**config.mk**
```make
export PLATFORM = asap7
export DESIGN_NAME = instr_prefetch
export DESIGN_NICKNAME = d
export VERILOG_FILES = /design/src/rtl/instr_prefetch_pkg.sv /design/src/rtl/instr_prefetch_fifo.sv /design/src/rtl/instr_prefetch.sv
export SDC_FILE = /design/constraint.sdc
export NUM_CORES = 1
export LEC_CHECK = 0
export ABC_AREA = 1
export BUFFER_PORTS_ARGS = -buffer_cell BUFx2_ASAP7_75t_R
export CELL_PAD_IN_SITES_DETAIL_PLACEMENT = 1
export CELL_PAD_IN_SITES_GLOBAL_PLACEMENT = 1
export CORE_ASPECT_RATIO = 0.5
export CORE_MARGIN = 1.5
export CORE_UTILIZATION = 52
export CORNER = BC
export DETAILED_ROUTE_END_ITERATION = 10
export GPL_ROUTABILITY_DRIVEN = 0
export PLACE_DENSITY_LB_ADDON = 0.1
export SLEW_MARGIN = 20
export SYNTH_ARGS = -nofsm -noshare
export SYNTH_HDL_FRONTEND = slang
export SYNTH_HIERARCHICAL = 1
export SYNTH_MINIMUM_KEEP_SIZE = 0
export SYNTH_SLANG_ARGS = --single-unit
```
**constraint.sdc**
```tcl
# times in ps, capacitances in fF
create_clock -name clk -period 670 [get_ports clk]
set_clock_uncertainty 15 [all_clocks]
set_input_delay 100.5 -clock clk [delete_from_list [all_inputs] [get_ports clk]]
set_output_delay 100.5 -clock clk [all_outputs]
set_load 5 [all_outputs]
```
**src/rtl/instr_prefetch_pkg.sv**
```systemverilog
// Shared definitions for the instruction prefetch unit: FSM states, word
// geometry and the layout of a queued fetch entry.
package instr_prefetch_pkg;

    typedef enum logic [1:0] {
        FETCH = 2'd0,
        WAIT  = 2'd1,
        DRAIN = 2'd2
    } fetch_state_t;

    localparam int DEFAULT_XLEN = 32;
    localparam int WORD_BYTES   = DEFAULT_XLEN / 8;

    // Bytes per instruction word for an arbitrary address/instruction width.
    function automatic int word_bytes(input int xlen);
        return xlen / 8;
    endfunction

    // Queue entry layout: pc in the upper half, instruction word in the lower half.
    typedef struct packed {
        logic [DEFAULT_XLEN-1:0] pc;
        logic [DEFAULT_XLEN-1:0] instr;
    } fetch_entry_t;

endpackage

```
**src/rtl/instr_prefetch_fifo.sv**
```systemverilog
// Prefetch queue: power-of-two ring buffer with wrap-bit pointers, flush,
// and simultaneous push/pop that is honoured even when full.
module instr_fifo #(
    parameter int WIDTH = 64,
    parameter int DEPTH = 4
) (
    input  logic             clk,
    input  logic             rst,
    input  logic             flush,
    input  logic             push,
    input  logic [WIDTH-1:0] push_data,
    input  logic             pop,
    output logic [WIDTH-1:0] pop_data,
    output logic             full,
    output logic             empty
);

    localparam int AW = $clog2(DEPTH);
    typedef logic [AW:0] ptr_t;

    ptr_t             wr_ptr;
    ptr_t             rd_ptr;
    logic [WIDTH-1:0] mem [DEPTH];
    logic             do_push;
    logic             do_pop;

    assign empty    = (wr_ptr == rd_ptr);
    assign full     = (wr_ptr[AW] != rd_ptr[AW]) && (wr_ptr[AW-1:0] == rd_ptr[AW-1:0]);
    assign do_pop   = pop && !empty;
    assign do_push  = push && (!full || do_pop);
    assign pop_data = mem[rd_ptr[AW-1:0]];

    always_ff @(posedge clk or posedge rst) begin
        if (rst) begin
            wr_ptr <= '0;
            rd_ptr <= '0;
        end else if (flush) begin
            wr_ptr <= '0;
            rd_ptr <= '0;
        end else begin
            if (do_push) wr_ptr <= wr_ptr + ptr_t'(1);
            if (do_pop)  rd_ptr <= rd_ptr + ptr_t'(1);
        end
    end

    // NOTE: storage has no reset; validity is carried entirely by the pointers.
    always_ff @(posedge clk) begin
        if (do_push && !flush) mem[wr_ptr[AW-1:0]] <= push_data;
    end

endmodule

```
**src/rtl/instr_prefetch.sv**
```systemverilog
// Instruction prefetcher: single-outstanding fetch FSM feeding a small queue,
// with branch redirect that flushes the queue and drains any stale response.
module instr_prefetch
    import instr_prefetch_pkg::*;
#(
    parameter int              XLEN     = DEFAULT_XLEN,
    parameter int              DEPTH    = 4,
    parameter logic [XLEN-1:0] RESET_PC = '0
) (
    input  logic            clk,
    input  logic            rst,
    input  logic            isbranchtaken,
    input  logic [XLEN-1:0] branchpc,
    output logic            mem_req_valid,
    input  logic            mem_req_ready,
    output logic [XLEN-1:0] mem_req_addr,
    input  logic            mem_rsp_valid,
    input  logic [XLEN-1:0] mem_rsp_data,
    output logic            instr_valid,
    input  logic            instr_ready,
    output logic [XLEN-1:0] instruction,
    output logic [XLEN-1:0] pc_current
);

    localparam logic [XLEN-1:0] STEP = XLEN'(word_bytes(XLEN));

    fetch_state_t      state;
    logic [XLEN-1:0]   fpc;
    logic [XLEN-1:0]   req_pc;
    logic              fifo_full;
    logic              fifo_empty;
    logic [2*XLEN-1:0] head;
    logic              req_fire;
    logic              push;
    logic              pop;

    // NOTE: request valid is gated by rst so it drops the instant reset asserts.
    assign mem_req_valid = !rst && (state == FETCH) && !fifo_full;
    assign mem_req_addr  = fpc;
    assign req_fire      = mem_req_valid && mem_req_ready;

    // Redirect wins over both a push and a dequeue in the same cycle.
    assign push        = (state == WAIT) && mem_rsp_valid && !isbranchtaken;
    assign instr_valid = !fifo_empty;
    assign pop         = instr_valid && instr_ready && !isbranchtaken;

    assign {pc_current, instruction} = fifo_empty ? '0 : head;

    instr_fifo #(
        .WIDTH (2 * XLEN),
        .DEPTH (DEPTH)
    ) u_fifo (
        .clk       (clk),
        .rst       (rst),
        .flush     (isbranchtaken),
        .push      (push),
        .push_data ({req_pc, mem_rsp_data}),
        .pop       (pop),
        .pop_data  (head),
        .full      (fifo_full),
        .empty     (fifo_empty)
    );

    always_ff @(posedge clk or posedge rst) begin
        if (rst) begin
            state  <= FETCH;
            fpc    <= RESET_PC;
            req_pc <= RESET_PC;
        end else begin
            case (state)
                FETCH: begin
                    if (req_fire) begin
                        req_pc <= fpc;
                        state  <= isbranchtaken ? DRAIN : WAIT;
                        fpc    <= isbranchtaken ? branchpc : fpc + STEP;
                    end else if (isbranchtaken) begin
                        fpc <= branchpc;
                    end
                end
                WAIT: begin
                    if (isbranchtaken) begin
                        fpc   <= branchpc;
                        state <= mem_rsp_valid ? FETCH : DRAIN;
                    end else if (mem_rsp_valid) begin
                        state <= FETCH;
                    end
                end
                DRAIN: begin
                    // Stay here until the stale response has been swallowed.
                    if (isbranchtaken) fpc <= branchpc;
                    if (mem_rsp_valid) state <= FETCH;
                end
                default: state <= FETCH;
            endcase
        end
    end

endmodule

```
# --- Word-level counts from Yosys, hierarchy flattened ---
# Memory sizes are Yosys's and may differ from the RTL's.
# Cells that the tools add are included.
totals:
  register_bits: 72
  ram_bits: 256
  inputBits: 70
  output_inout_bits: 98
  wordCells: 54
  mem_count: 1
mem_list:
  columns: ["memory", "words", "word_bits", "read_ports", "rd_clocked_by_memory_dff", "write_ports", "line", "rtl"]
  rows:
  - ["u_fifo.mem", 4, 64, 1, 0, 1, "instr_prefetch_fifo.sv:23", "logic [WIDTH-1:0] mem [DEPTH];"]
classes:
  add_sub_neg: 3
  eq_ne: 6
  mux: 17
  n_reduce_logical: 22
ops:
  columns: ["operator", "n"]
  rows:
  - ["32-bit 2-to-1 mux", 3]
  - ["64-bit 2-to-1 mux", 1]
  - ["32-bit case mux with 2 select lines", 1]
  - ["32-bit by 3-bit adder with 32-bit output, second input constant", 1]
  - ["3-bit 2-to-1 mux", 4]
  - ["1-bit logical AND", 11]
  - ["2-bit 2-to-1 mux", 5]
  - ["3-bit by 1-bit adder with 3-bit output, second input constant", 2]
  - ["2-bit case mux with 3 select lines", 1]
  - ["2-bit nonzero test", 3]
  - ["1-bit zero test", 4]
  - ["3-bit == test", 1]
  - ["2-bit by 1-bit == test with 1-bit output, second input constant", 1]
  - ["2-bit == test", 1]
  - ["2-bit == test, second input constant", 1]
  - ["2-bit zero test", 1]
  - ["1-bit 2-to-1 mux", 2]
  - ["2-bit != test, second input constant", 1]
  - ["2-bit AND reduction", 1]
  - ["2-bit OR reduction", 1]
  - ["1-bit logical OR", 1]
  - ["1-bit != test", 1]

# --- Longest topological paths before layout ---
# Gate-level depths: netlist of run 1.
depth:
  depth_word: 10
  ltp_mapped: 14
  depth_no_buf: 11

# --- Hierarchy ---
# Netlist of run 1, hierarchy kept.
modules_own_cells:
  columns: ["module", "n_inst", "cells_per_inst", "area_each_um2", "seq_area_each_um2"]
  rows:
  - ["instr_fifo", 1, 1668, 213.116, 76.924]
  - ["instr_prefetch", 1, 577, 70.684, 25.019]

# --- Worst setup path before layout of run 1 ---
# OpenSTA, ideal clock, no wires.
synth_path:
  path_type: "in2reg"
  start: "input rst"
  end: "register fpc[13] (netlist: mem_req_addr[13])"
  setup_time_ps: 14.6
  t_arrival_ps: 287.3
  required_ps: 640.4
  slack_ps: 353.1
  stages: 9
  path_buffers: 1
  path_cell_list: "INVx3 > NAND2x2 > NOR2x2 > NAND2x2 > NAND2x2 > INVx6 > BUFx12f > NAND2x2 > OA21x2"
synth_between:
  elab_chain_len: 6
synth_lines:
  columns: ["element", "line", "rtl"]
  rows:
  - ["start: declaration", "instr_prefetch.sv:11", "input logic rst,"]
  - ["1-bit zero test (no line)", null, null]
  - ["1-bit logical AND (2 in a row)", "instr_prefetch.sv:38", "assign mem_req_valid = !rst && (state == FETCH) && !fifo_full;"]
  - ["net mem_req_valid", "instr_prefetch.sv:14", "output logic mem_req_valid,"]
  - ["1-bit logical AND", "instr_prefetch.sv:40", "assign req_fire = mem_req_valid && mem_req_ready;"]
  - ["32-bit 2-to-1 mux", "instr_prefetch.sv:72", "if (req_fire) begin"]
  - ["32-bit case mux with 2 select lines", "instr_prefetch.sv:70", "case (state)"]
  - ["end signal: assignment", "instr_prefetch.sv:75", "fpc <= isbranchtaken ? branchpc : fpc + STEP;"]
  - ["end signal: assignment", "instr_prefetch.sv:77", "fpc <= branchpc;"]
  - ["end signal: assignment", "instr_prefetch.sv:82", "fpc <= branchpc;"]
  - ["end: declaration", "instr_prefetch.sv:28", "logic [XLEN-1:0] fpc;"]
# The timed path passes the listed nets, and every way through them passes these cells.
# A chain may end at the register's enable or synchronous reset.

# --- Worst setup path in the final report of run 1 ---
layout_path:
  start: "register u_fifo.rd_ptr[0]"
  end: "output pc_current[19]"
layout_between:
  elab_chain_len: 2
  word_cells_on_any_way: 3
  cone_classes: "eq/ne: 1; mux: 1; memory: 1"
layout_lines:
  columns: ["element", "line", "rtl"]
  rows:
  - ["start: declaration", "instr_prefetch_fifo.sv:22", "ptr_t rd_ptr;"]
  - ["start signal: assignment", "instr_prefetch_fifo.sv:42", "if (do_pop) rd_ptr <= rd_ptr + ptr_t'(1);"]
  - ["memory read 4 x 64 bit", null, null]
  - ["net head[51]", "instr_prefetch.sv:32", "logic [2*XLEN-1:0] head;"]
  - ["64-bit 2-to-1 mux", "instr_prefetch.sv:47", "assign {pc_current, instruction} = fifo_empty ? '0 : head;"]
  - ["end: declaration", "instr_prefetch.sv:22", "output logic [XLEN-1:0] pc_current"]
# The timed path passes the listed nets, and every way through them passes these cells.

==> results of run 1 <==
power by group:
group | switching (uW) | internal, uW | total (uW) | leakage (uW)
sequential | 114 | 934 | 1050 | 0.0475
clock | 266 | 238 | 504 | 0.00588
combinational | 510 | 311 | 821 | 0.125
cells by family (layout without fill, tap and decap cells):
family	Yosys count	count (layout)	synth area share, %
AND/OR/NAND/NOR	800	800	30.22
AO/OA/AOI/OAI	652	652	23.69
buffers and inverters	456	524	9.735
flip-flops	328	328	35.92
XOR/XNOR	7	7	0.4007
other	2	72	0.03082
layout make-up:
cell class | count | area (um^2) | share of cell area [%]
Clock buffer | 23 | 5.686 | 1.897
Clock inverter | 6 | 0.4957 | 0.1654
Inverter | 292 | 13.11 | 4.373
Multi-Input combinational cell | 1459 | 154.4 | 51.52
Sequential cell | 328 | 101.9 | 34.01
Tap cell | 151 | 4.403 | 1.469
Tie cell | 72 | 3.149 | 1.051
Timing Repair Buffer | 203 | 16.55 | 5.520
metal layers:
| metal | global-route usage [%] | vias up |
|---|---|---|
| M1 | - | 7345 |
| M2 | 25.17 | 10634 |
| M3 | 22.16 | 781 |
| M4 | 1.978 | 151 |
| M5 | 1.466 | 0 |
| M6 | 0 | 0 |
| M7 | 0 | - |
through the flow:
| stage | cell area [um^2] | power (uW) | utilization, % | hold WS [ps] |
|---|---|---|---|---|
| floorplan | 286.9 | 1773 | - | 19.31 |
| global placement | 292.9 | 1888 | 54.81 | 20.26 |
| detailed placement | 293.6 | 1898 | 54.93 | 20.56 |
| CTS | 299.8 | 2384 | 56.08 | 20.77 |
| global route | 299.8 | 2445 | 56.08 | 21.48 |
| finish | 299.8 | 2373 | 56.08 | 20.60 |
registers in the layout (all words and copies together) (netlist names):
register and cells:
mem_req_addr 32, u_fifo/mem 256, req_pc 32, u_fifo/rd_ptr 3
state 2, u_fifo/wr_ptr 3
critical path: cells and delay by family (launching register included):
family / cells / cell delay (ps)
AOI/OAI and AO/OA: 2 / 51
and+or+nand+nor: 2 / 23
buffers and inverters: 3 / 123
DFF: 1 / 98
worst paths after layout:
path                                                   start                      endpoint  slack, ps  cells after the start
worst max-delay path            u_fifo/rd_ptr[0]$_DFFE_PP0P_                pc_current[19]        149                      7
worst min-delay path             u_fifo/mem[2][39]$_DFFE_PP_   u_fifo/mem[2][39]$_DFFE_PP_         21                      1
worst max register to register  u_fifo/rd_ptr[0]$_DFFE_PP0P_   u_fifo/mem[3][26]$_DFFE_PP_        230                     11
worst min register to register   u_fifo/mem[2][39]$_DFFE_PP_   u_fifo/mem[2][39]$_DFFE_PP_         21                      1
max in group asynchronous                                rst  mem_req_addr[25]$_DFFE_PP0P_        545                      2
min in group asynchronous                                rst  u_fifo/rd_ptr[2]$_DFFE_PP0P_         29                      2
cells in the mapped netlist:
master         n
INVx4          1
BUFx12f        2
BUFx4f         1
AND3x1         9
INVx1        287
NAND3x1      196
BUFx6f        22
NAND2x2        7
DFFHQNx1     256
AND2x2        73
OA21x2        14
NOR2x2         7
OR2x2          2
OR3x1          1
INVx6          1
DFFASRHQNx1   72
INVx5          1
AND4x2         1
XOR2x2         5
OAI21x1      219
AOI22x1        8
AO21x1       305
INVx3          1
AO22x1         1
OAI22x1        1
AND4x1         1
NOR3x1         6
NOR2x1       173
AOI21x1      104
NAND2x1      323
BUFx2        110
BUFx3         21
INVx2          1
XNOR2x2        1
XNOR2x1        1
NOR3x2         1
TIEHIx1        2
BUFx5          8
==> run summary, run 1 <==
Status -> completed
Hold Vio Cnt, Final -> 0
Top achievable clock speed -> 1918 MHz
Layout Nets -> 2,443
Fin crit period -> 521.4 ps
Slowest CP cell -> DFFASRHQNx1
Total number of vias -> 18.91k
# H-tree levels -> 1
Slew @ Worst Pin -> 223.5 ps
Post-DP HPWL -> 4.109 mm
Final ANT Viol Nets -> 0
Register bit count reported by yosys -> 328
Total global-route track usage -> 10.49%
ANT cells -> 0
First-pass GRT wire length -> 9.720 mm
CP startpoint kind -> flip-flop
Netlist cell types -> 38
Worst-Skew Late Latency -> 68 ps
Routed vias/inst -> 7.463
Final Cycle Share -> 77.82%
Core footprint -> 534.5 um^2
Max stage delay on crit path -> 98 ps
WL M2 -> 2.559 mm
Largest area contributor in the netlist -> DFFHQNx1
Syn. warnings -> 33
Leak -> 0.1782 uW
M3 wire length -> 3.062 mm
Setup violators final -> 0
# IOs -> 168
DP Cell Count -> 2,505
Finished Layout Cells -> 2,534
Share of cells above drive strength 1 -> 15.02%
Reg clk slew, reported paths -> 18 ps
CP Class -> reg2out
DR WL M4 -> 431 um
Die area -> 703.4 um^2
DRT iter0 DRCs -> 221
Setup TNS -> 0 ps
Die width -> 36.04 um
WL/cell -> 2.449 um
Worst EP arrival -> 406 ps
Postcts setup bufs -> 0
Max clock buf depth -> 3
Pins Over Slew Limit -> 0
Resized Gates After CTS -> 0
Post-placement setup slack -> 238.1 ps
Area Growth Syn to Fin -> 5.625%
Largest net degree at the start of global routing -> 93
Power per cell area -> 7918 nW/um^2
DRC Markers -> 0
Critical Path Most Common Cell -> AO21x1
First drt pass iteration count -> 4
Root Driver -> BUFx8
TritonCTS buffer count -> 17
Number of port buffers -> 167
Peak supply drop -> 3.063 mV
Post-CTS Hold Buffers -> 0
Total gr overflow -> 0
Most frequent cells in the layout -> 321 x NAND2x1, 305 x AO21x1, 282 x INVx1
Vias in the first global route -> 18.13k
Crit path cell chain -> INVx3 -> BUFx6f -> AO21x1 -> AO21x1 -> NAND2x1 -> AND2x2 -> BUFx2
Fin worst setup slack -> 148.6 ps
Leading cell type in the layout, fill and taps excluded -> NAND2x1
Yosys top cell area share -> 26.30%
Maxcap violations -> 0
# rows -> 60
Sequential-to-total area share from yosys stat -> 35.92%
RSZ-0062 raised after global routing -> false
Post-synthesis instance total -> 2,245
Worst hold path type -> reg2reg
TritonCTS clock tree -> built
Mapped Area -> 283.8 um^2
Clock sinks -> 328
Final WL -> 6.206 mm
Layout fillers -> 3,904
CP max FO -> 92
Critical path endpoint category -> output pin
Critical Path RT -> 555 ps
Slew headroom -> 30.14%
Max layer used -> M5
Starting Density -> 53.10%
Mapped Avg Cell Area -> 0.1264 um^2
Chip height -> 19.52 um
Area contributors post-synth -> DFFHQNx1 26%, NAND3x1 11%, NAND2x1 10%
No activity file was read; power rests on OpenSTA's default activity.
==> run 2, diff against run 1 <==
CORE_UTILIZATION = 44   (was 52)
clock period = 440 ps   (was 670 ps; I/O delays follow)
==> run summary, run 2 (synthesized netlist as in run 1, its figures left out) <==
Status -> completed
Slew headroom -> 27.17% (-3.0 points)
Worst-Skew Late Latency -> 67 ps (about the same)
Fin crit period -> 410.8 ps
Top achievable clock speed -> 2435 MHz
Number of port buffers -> 167 (unchanged)
Core footprint -> 639.0 um^2 (+20%)
ANT cells -> 0 (unchanged)
Die area -> 815.6 um^2 (+16%)
WL M2 -> 2.893 mm (+13%)
Area Growth Syn to Fin -> 8.112%
RSZ-0062 raised after global routing -> false
DR WL M4 -> 304 um (-29%)
WL/cell -> 2.485 um (+1.5%)
Final WL -> 6.511 mm (+4.9%)
Total global-route track usage -> 9.567% (-0.92 points)
Worst EP arrival -> 330 ps (-76 ps)
TritonCTS buffer count -> 17 (unchanged)
DRC Markers -> 0 (unchanged)
Leak -> 0.1849 uW (+3.8%)
FF-to-FF Start -> u_fifo/wr_ptr[0]$_DFFE_PP0P_
Setup violators final -> 0 (unchanged)
Maxcap violations -> 0 (unchanged)
Vias in the first global route -> 18.53k (+2.2%)
Share of cells above drive strength 1 -> 17.48% (+2.5 points)
Power per cell area -> 12,080 nW/um^2 (+53%)
Final ANT Viol Nets -> 0 (unchanged)
Die width -> 38.92 um (+8.0%)
Hold Path Origin -> mem_rsp_data[7]
Chip height -> 20.96 um (+7.4%)
Worst hold slack -> 3.396 ps (-17.20 ps)
Critical Path RT -> 359 ps (-196 ps)
Largest net degree at the start of global routing -> 86 (-7.5%)
Post-DP HPWL -> 4.251 mm (+3.5%)
CP Class -> reg2out
Hold Vio Cnt, Final -> 0 (unchanged)
Peak supply drop -> 5.150 mV (+68%)
CP startpoint kind -> flip-flop
Final Cycle Share -> 93.35%
CP max FO -> 85 (-7.6%)
Pins Over Slew Limit -> 0 (unchanged)
Reg clk slew, reported paths -> 20 ps (+2 ps)
Total number of vias -> 19.00k (+0.48%)
Worst hold path type -> in2reg
First drt pass iteration count -> 3 (-1)
Slew @ Worst Pin -> 233.0 ps (+9.501 ps)
Clock sinks -> 328 (unchanged)
Routed vias/inst -> 7.252 (-2.8%)
Total gr overflow -> 0 (unchanged)
First-pass GRT wire length -> 10.09 mm (+3.8%)
Max clock buf depth -> 3 (unchanged)
Most frequent cells in the layout -> 321 x NAND2x1, 305 x AO21x1, 282 x INVx1
# rows -> 66 (+10%)
TritonCTS clock tree -> built
# IOs -> 168 (unchanged)
Critical path endpoint category -> output pin
M3 wire length -> 3.182 mm (+3.9%)
Max reg flops -> 256 (unchanged)
Leading cell type in the layout, fill and taps excluded -> NAND2x1
Root Driver -> BUFx8
DRT iter0 DRCs -> 305 (+38%)
Critical Path Source -> u_fifo/rd_ptr[0]$_DFFE_PP0P_
Starting Density -> 44.42% (-8.7 points)
# H-tree levels -> 1 (unchanged)
Layout Nets -> 2,514 (+2.9%)
Setup TNS -> 0 ps (unchanged)
run 2: per-layer routing:
| metal | share of wire, % | vias up | global-route usage [%] |
|---|---|---|---|
| M1 | - | 7487 | - |
| M2 | 44 | 10762 | 23.61 |
| M3 | 49 | 601 | 19.86 |
| M4 | 4.7 | 151 | 1.636 |
| M5 | 2.0 | 0 | 1.084 |
| M6 | 0 | 0 | 0 |
| M7 | 0 | - | 0 |
run 2: through the flow:
step           setup WS (ps)  instance area, um^2  utilization, %  instances  total power (uW)
2_1_floorplan          137.5                286.9               -       2315              2700
3_3_place_gp           78.29                295.6           46.27       2535              2893
3_5_place_dp           77.65                295.6           46.27       2535              2902
4_1_cts                5.307                306.4           47.95       2615              3729
5_1_grt                14.23                306.8           48.02       2620              3823
6_report               29.25                306.8           48.02       2620              3705
run 2: area by class of cell:
type                            count  area [um^2]
Clock buffer                       26        6.765
Clock inverter                      3       0.2479
Fill cell                        4352        332.1
Inverter                          292        13.12
Multi-Input combinational cell   1459        154.4
Sequential cell                   328        101.9
Tap cell                          166        4.841
Tie cell                           72        3.149
Timing Repair Buffer              274        22.32
run 2: power breakdown:
| part | internal (uW) | total (uW) | switching [uW] |
|---|---|---|---|
| clock | 435 | 841 | 406 |
| combinational | 481 | 1270 | 787 |
| sequential | 1420 | 1600 | 173 |
| total | 2340 | 3710 | 1370 |
run 2: final timing paths:
kind / depth (start not counted) / slack, ps / to
min in group asynchronous: 3 / 12 / u_fifo/wr_ptr[1]$_DFFE_PP0P_
setup reg to reg: 11 / 88 / u_fifo/mem[3][24]$_DFFE_PP_
hold reg to reg: 1 / 21 / u_fifo/mem[2][62]$_DFFE_PP_
setup / recovery: 6 / 29 / instruction[15]
max in group asynchronous: 4 / 322 / req_pc[14]$_DFFE_PP0P_
hold / removal: 3 / 3 / u_fifo/mem[2][7]$_DFFE_PP_
run 2: worst max-delay path, cell delays in order, from the launching register on:
cell and delay (ps):
DFFASRHQNx1 60, BUFx6f 28, AO21x1 43, AO21x1 18, NAND2x1 9, AND2x2 15
BUFx2 19
run 2: what timing repair did:
item,CTS,global route
setup endpoints to repair,0,18
gates resized for setup,0,1
hold endpoints to repair,56,3
setup buffers,0,2
hold buffers,51,3
==> run 3, diff against run 2 <==
CORE_UTILIZATION = 40   (was 44)
MAX_ROUTING_LAYER = M5   (was not set)
==> run summary, run 3 (synthesized netlist as in run 1, its figures left out) <==
Total global-route track usage -> 11.43% (+1.9 points)
# IOs -> 168 (unchanged)
Critical path endpoint category -> output pin
Worst EP arrival -> 343 ps (+14 ps)
Fin crit period -> 424.3 ps (+13.56 ps)
Finished Layout Cells -> 2,651 (+1.2%)
Critical Path RT -> 359 ps (about the same)
Final WL -> 6.583 mm (+1.1%)
Chip height -> 21.84 um (+4.2%)
Core footprint -> 701.2 um^2 (+9.7%)
TritonCTS buffer count -> 18 (+1)
Setup violators final -> 0 (unchanged)
Slew headroom -> 43.19% (+16 points)
Setup TNS -> 0 ps (unchanged)
Leak -> 0.1863 uW (+0.75%)
Largest net degree at the start of global routing -> 67 (-22%)
DRC Markers -> 0 (unchanged)
Worst hold path type -> in2async
Clock sinks -> 328 (unchanged)
Total gr overflow -> 0 (unchanged)
Total number of vias -> 18.76k (-1.2%)
Power per cell area -> 12,140 nW/um^2 (+0.52%)
Most frequent cells in the layout -> 321 x NAND2x1, 305 x AO21x1, 282 x INVx1
Final ANT Viol Nets -> 0 (unchanged)
Reg clk slew, reported paths -> 15 ps (-5 ps)
CP max FO -> 55 (-35%)
Max reg flops -> 256 (unchanged)
Root Driver -> BUFx8
Final Cycle Share -> 96.43% (+3.1 points)
Die width -> 40.67 um (+4.5%)
Vias in the first global route -> 18.48k (-0.28%)
# rows -> 69 (+4.5%)
ANT cells -> 0 (unchanged)
WL/cell -> 2.483 um (about the same)
CP Class -> reg2out
Postcts setup bufs -> 0 (unchanged)
Leading cell type in the layout, fill and taps excluded -> NAND2x1
Top achievable clock speed -> 2357 MHz (-3.2%)
Number of port buffers -> 167 (unchanged)
Post-Place Cell Area -> 296.1 um^2 (+0.17%)
Status -> completed
Peak supply drop -> 4.849 mV (-5.8%)
Pins Over Slew Limit -> 0 (unchanged)
CP startpoint kind -> flip-flop
Worst-Skew Late Latency -> 72 ps (+5 ps)
Max clock buf depth -> 3 (unchanged)
RSZ-0062 raised after global routing -> false
DP Cell Count -> 2,546 (+0.43%)
Maxcap violations -> 0 (unchanged)
Layout Nets -> 2,536 (+0.88%)
# H-tree levels -> 1 (unchanged)
First drt pass iteration count -> 3 (unchanged)
Die area -> 888.0 um^2 (+8.9%)
First-pass GRT wire length -> 10.11 mm (+0.22%)
Worst r2r path cells -> 11 (unchanged)
Share of cells above drive strength 1 -> 18.28% (+0.80 points)
Worst hold slack -> 5.158 ps (+1.762 ps)
Post-placement setup slack -> 82.19 ps (+4.537 ps)
DRT iter0 DRCs -> 272 (-11%)
Routed vias/inst -> 7.078 (-2.4%)
TritonCTS clock tree -> built
Area Growth Syn to Fin -> 8.980%
Post-DP HPWL -> 4.359 mm (+2.5%)
Hold Vio Cnt, Final -> 0 (unchanged)
Fin worst setup slack -> 15.69 ps (-13.56 ps)
Slew @ Worst Pin -> 181.8 ps (-51.26 ps)
Finished Cell Area -> 309.3 um^2 (+0.80%)
Starting Density -> 40.47% (-3.9 points)
[run 3: cell count changes in the layout (fill, tap and decap cells not counted)]
cell and delta:
BUFx8 -2, BUFx4f +2, BUFx5 -1, INVx4 +1, BUFx3 +4, BUFx6f -2
BUFx2 +20, BUFx16f +2, INVx5 -1, CKINVDCx6p67 +1
[run 3: layout make-up]
cell class / instances / area (um^2)
Timing Repair Buffer: 295 / 23.77
Multi-Input combinational cell: 1459 / 154.4
Fill cell: 4608 / 391.9
Clock inverter: 4 / 0.5686
Tap cell: 173 / 5.045
Sequential cell: 328 / 101.9
Inverter: 292 / 13.14
Tie cell: 72 / 3.149
Clock buffer: 28 / 7.246
[run 3: final timing paths]
path / from / to / slack, ps
min: rst / u_fifo/wr_ptr[1]$_DFFE_PP0P_ / 5
min in group clk: branchpc[16] / mem_req_addr[16]$_DFFE_PP0P_ / 6
max: u_fifo/rd_ptr[0]$_DFFE_PP0P_ / pc_current[15] / 16
min reg2reg: u_fifo/mem[2][54]$_DFFE_PP_ / u_fifo/mem[2][54]$_DFFE_PP_ / 20
max in group asynchronous: rst / mem_req_addr[25]$_DFFE_PP0P_ / 327
max reg2reg: u_fifo/rd_ptr[0]$_DFFE_PP0P_ / u_fifo/mem[1][24]$_DFFE_PP_ / 76
[run 3: power by group]
| part | switching (uW) | internal [uW] |
|---|---|---|
| clock network | 423 | 465 |
| logic | 791 | 484 |
| registers | 167 | 1420 |
| total | 1380 | 2370 |
[run 3: metrics by stage]
step                utilization (%)  power, uW
floorplan                         -       2700
global placement              42.23       2898
detailed placement            42.23       2904
CTS                           43.99       3785
global route                  44.11       3884
finish                        44.11       3754
[run 3: metal layers]
layer  track usage, %  wire (um)
M2              21.90       3010
M3              17.87       3158
M4              1.504        254
M5              1.287        160
M6                  -          0
M7                  -          0
[run 3: timing repair]
item | CTS | global route
resized for setup | 0 | 1
endpoints found under the hold margin | 94 | 11
hold buffers | 62 | 11
setup endpoints to repair | 0 | 16
[run 3: critical path, stage by stage, from the launching register on]
cell         delay, ps
DFFASRHQNx1         71
INVx4               41
BUFx6f              39
AO21x1              21
AO21x1              17
NAND2x1             16
AND2x2              19
BUFx2               19
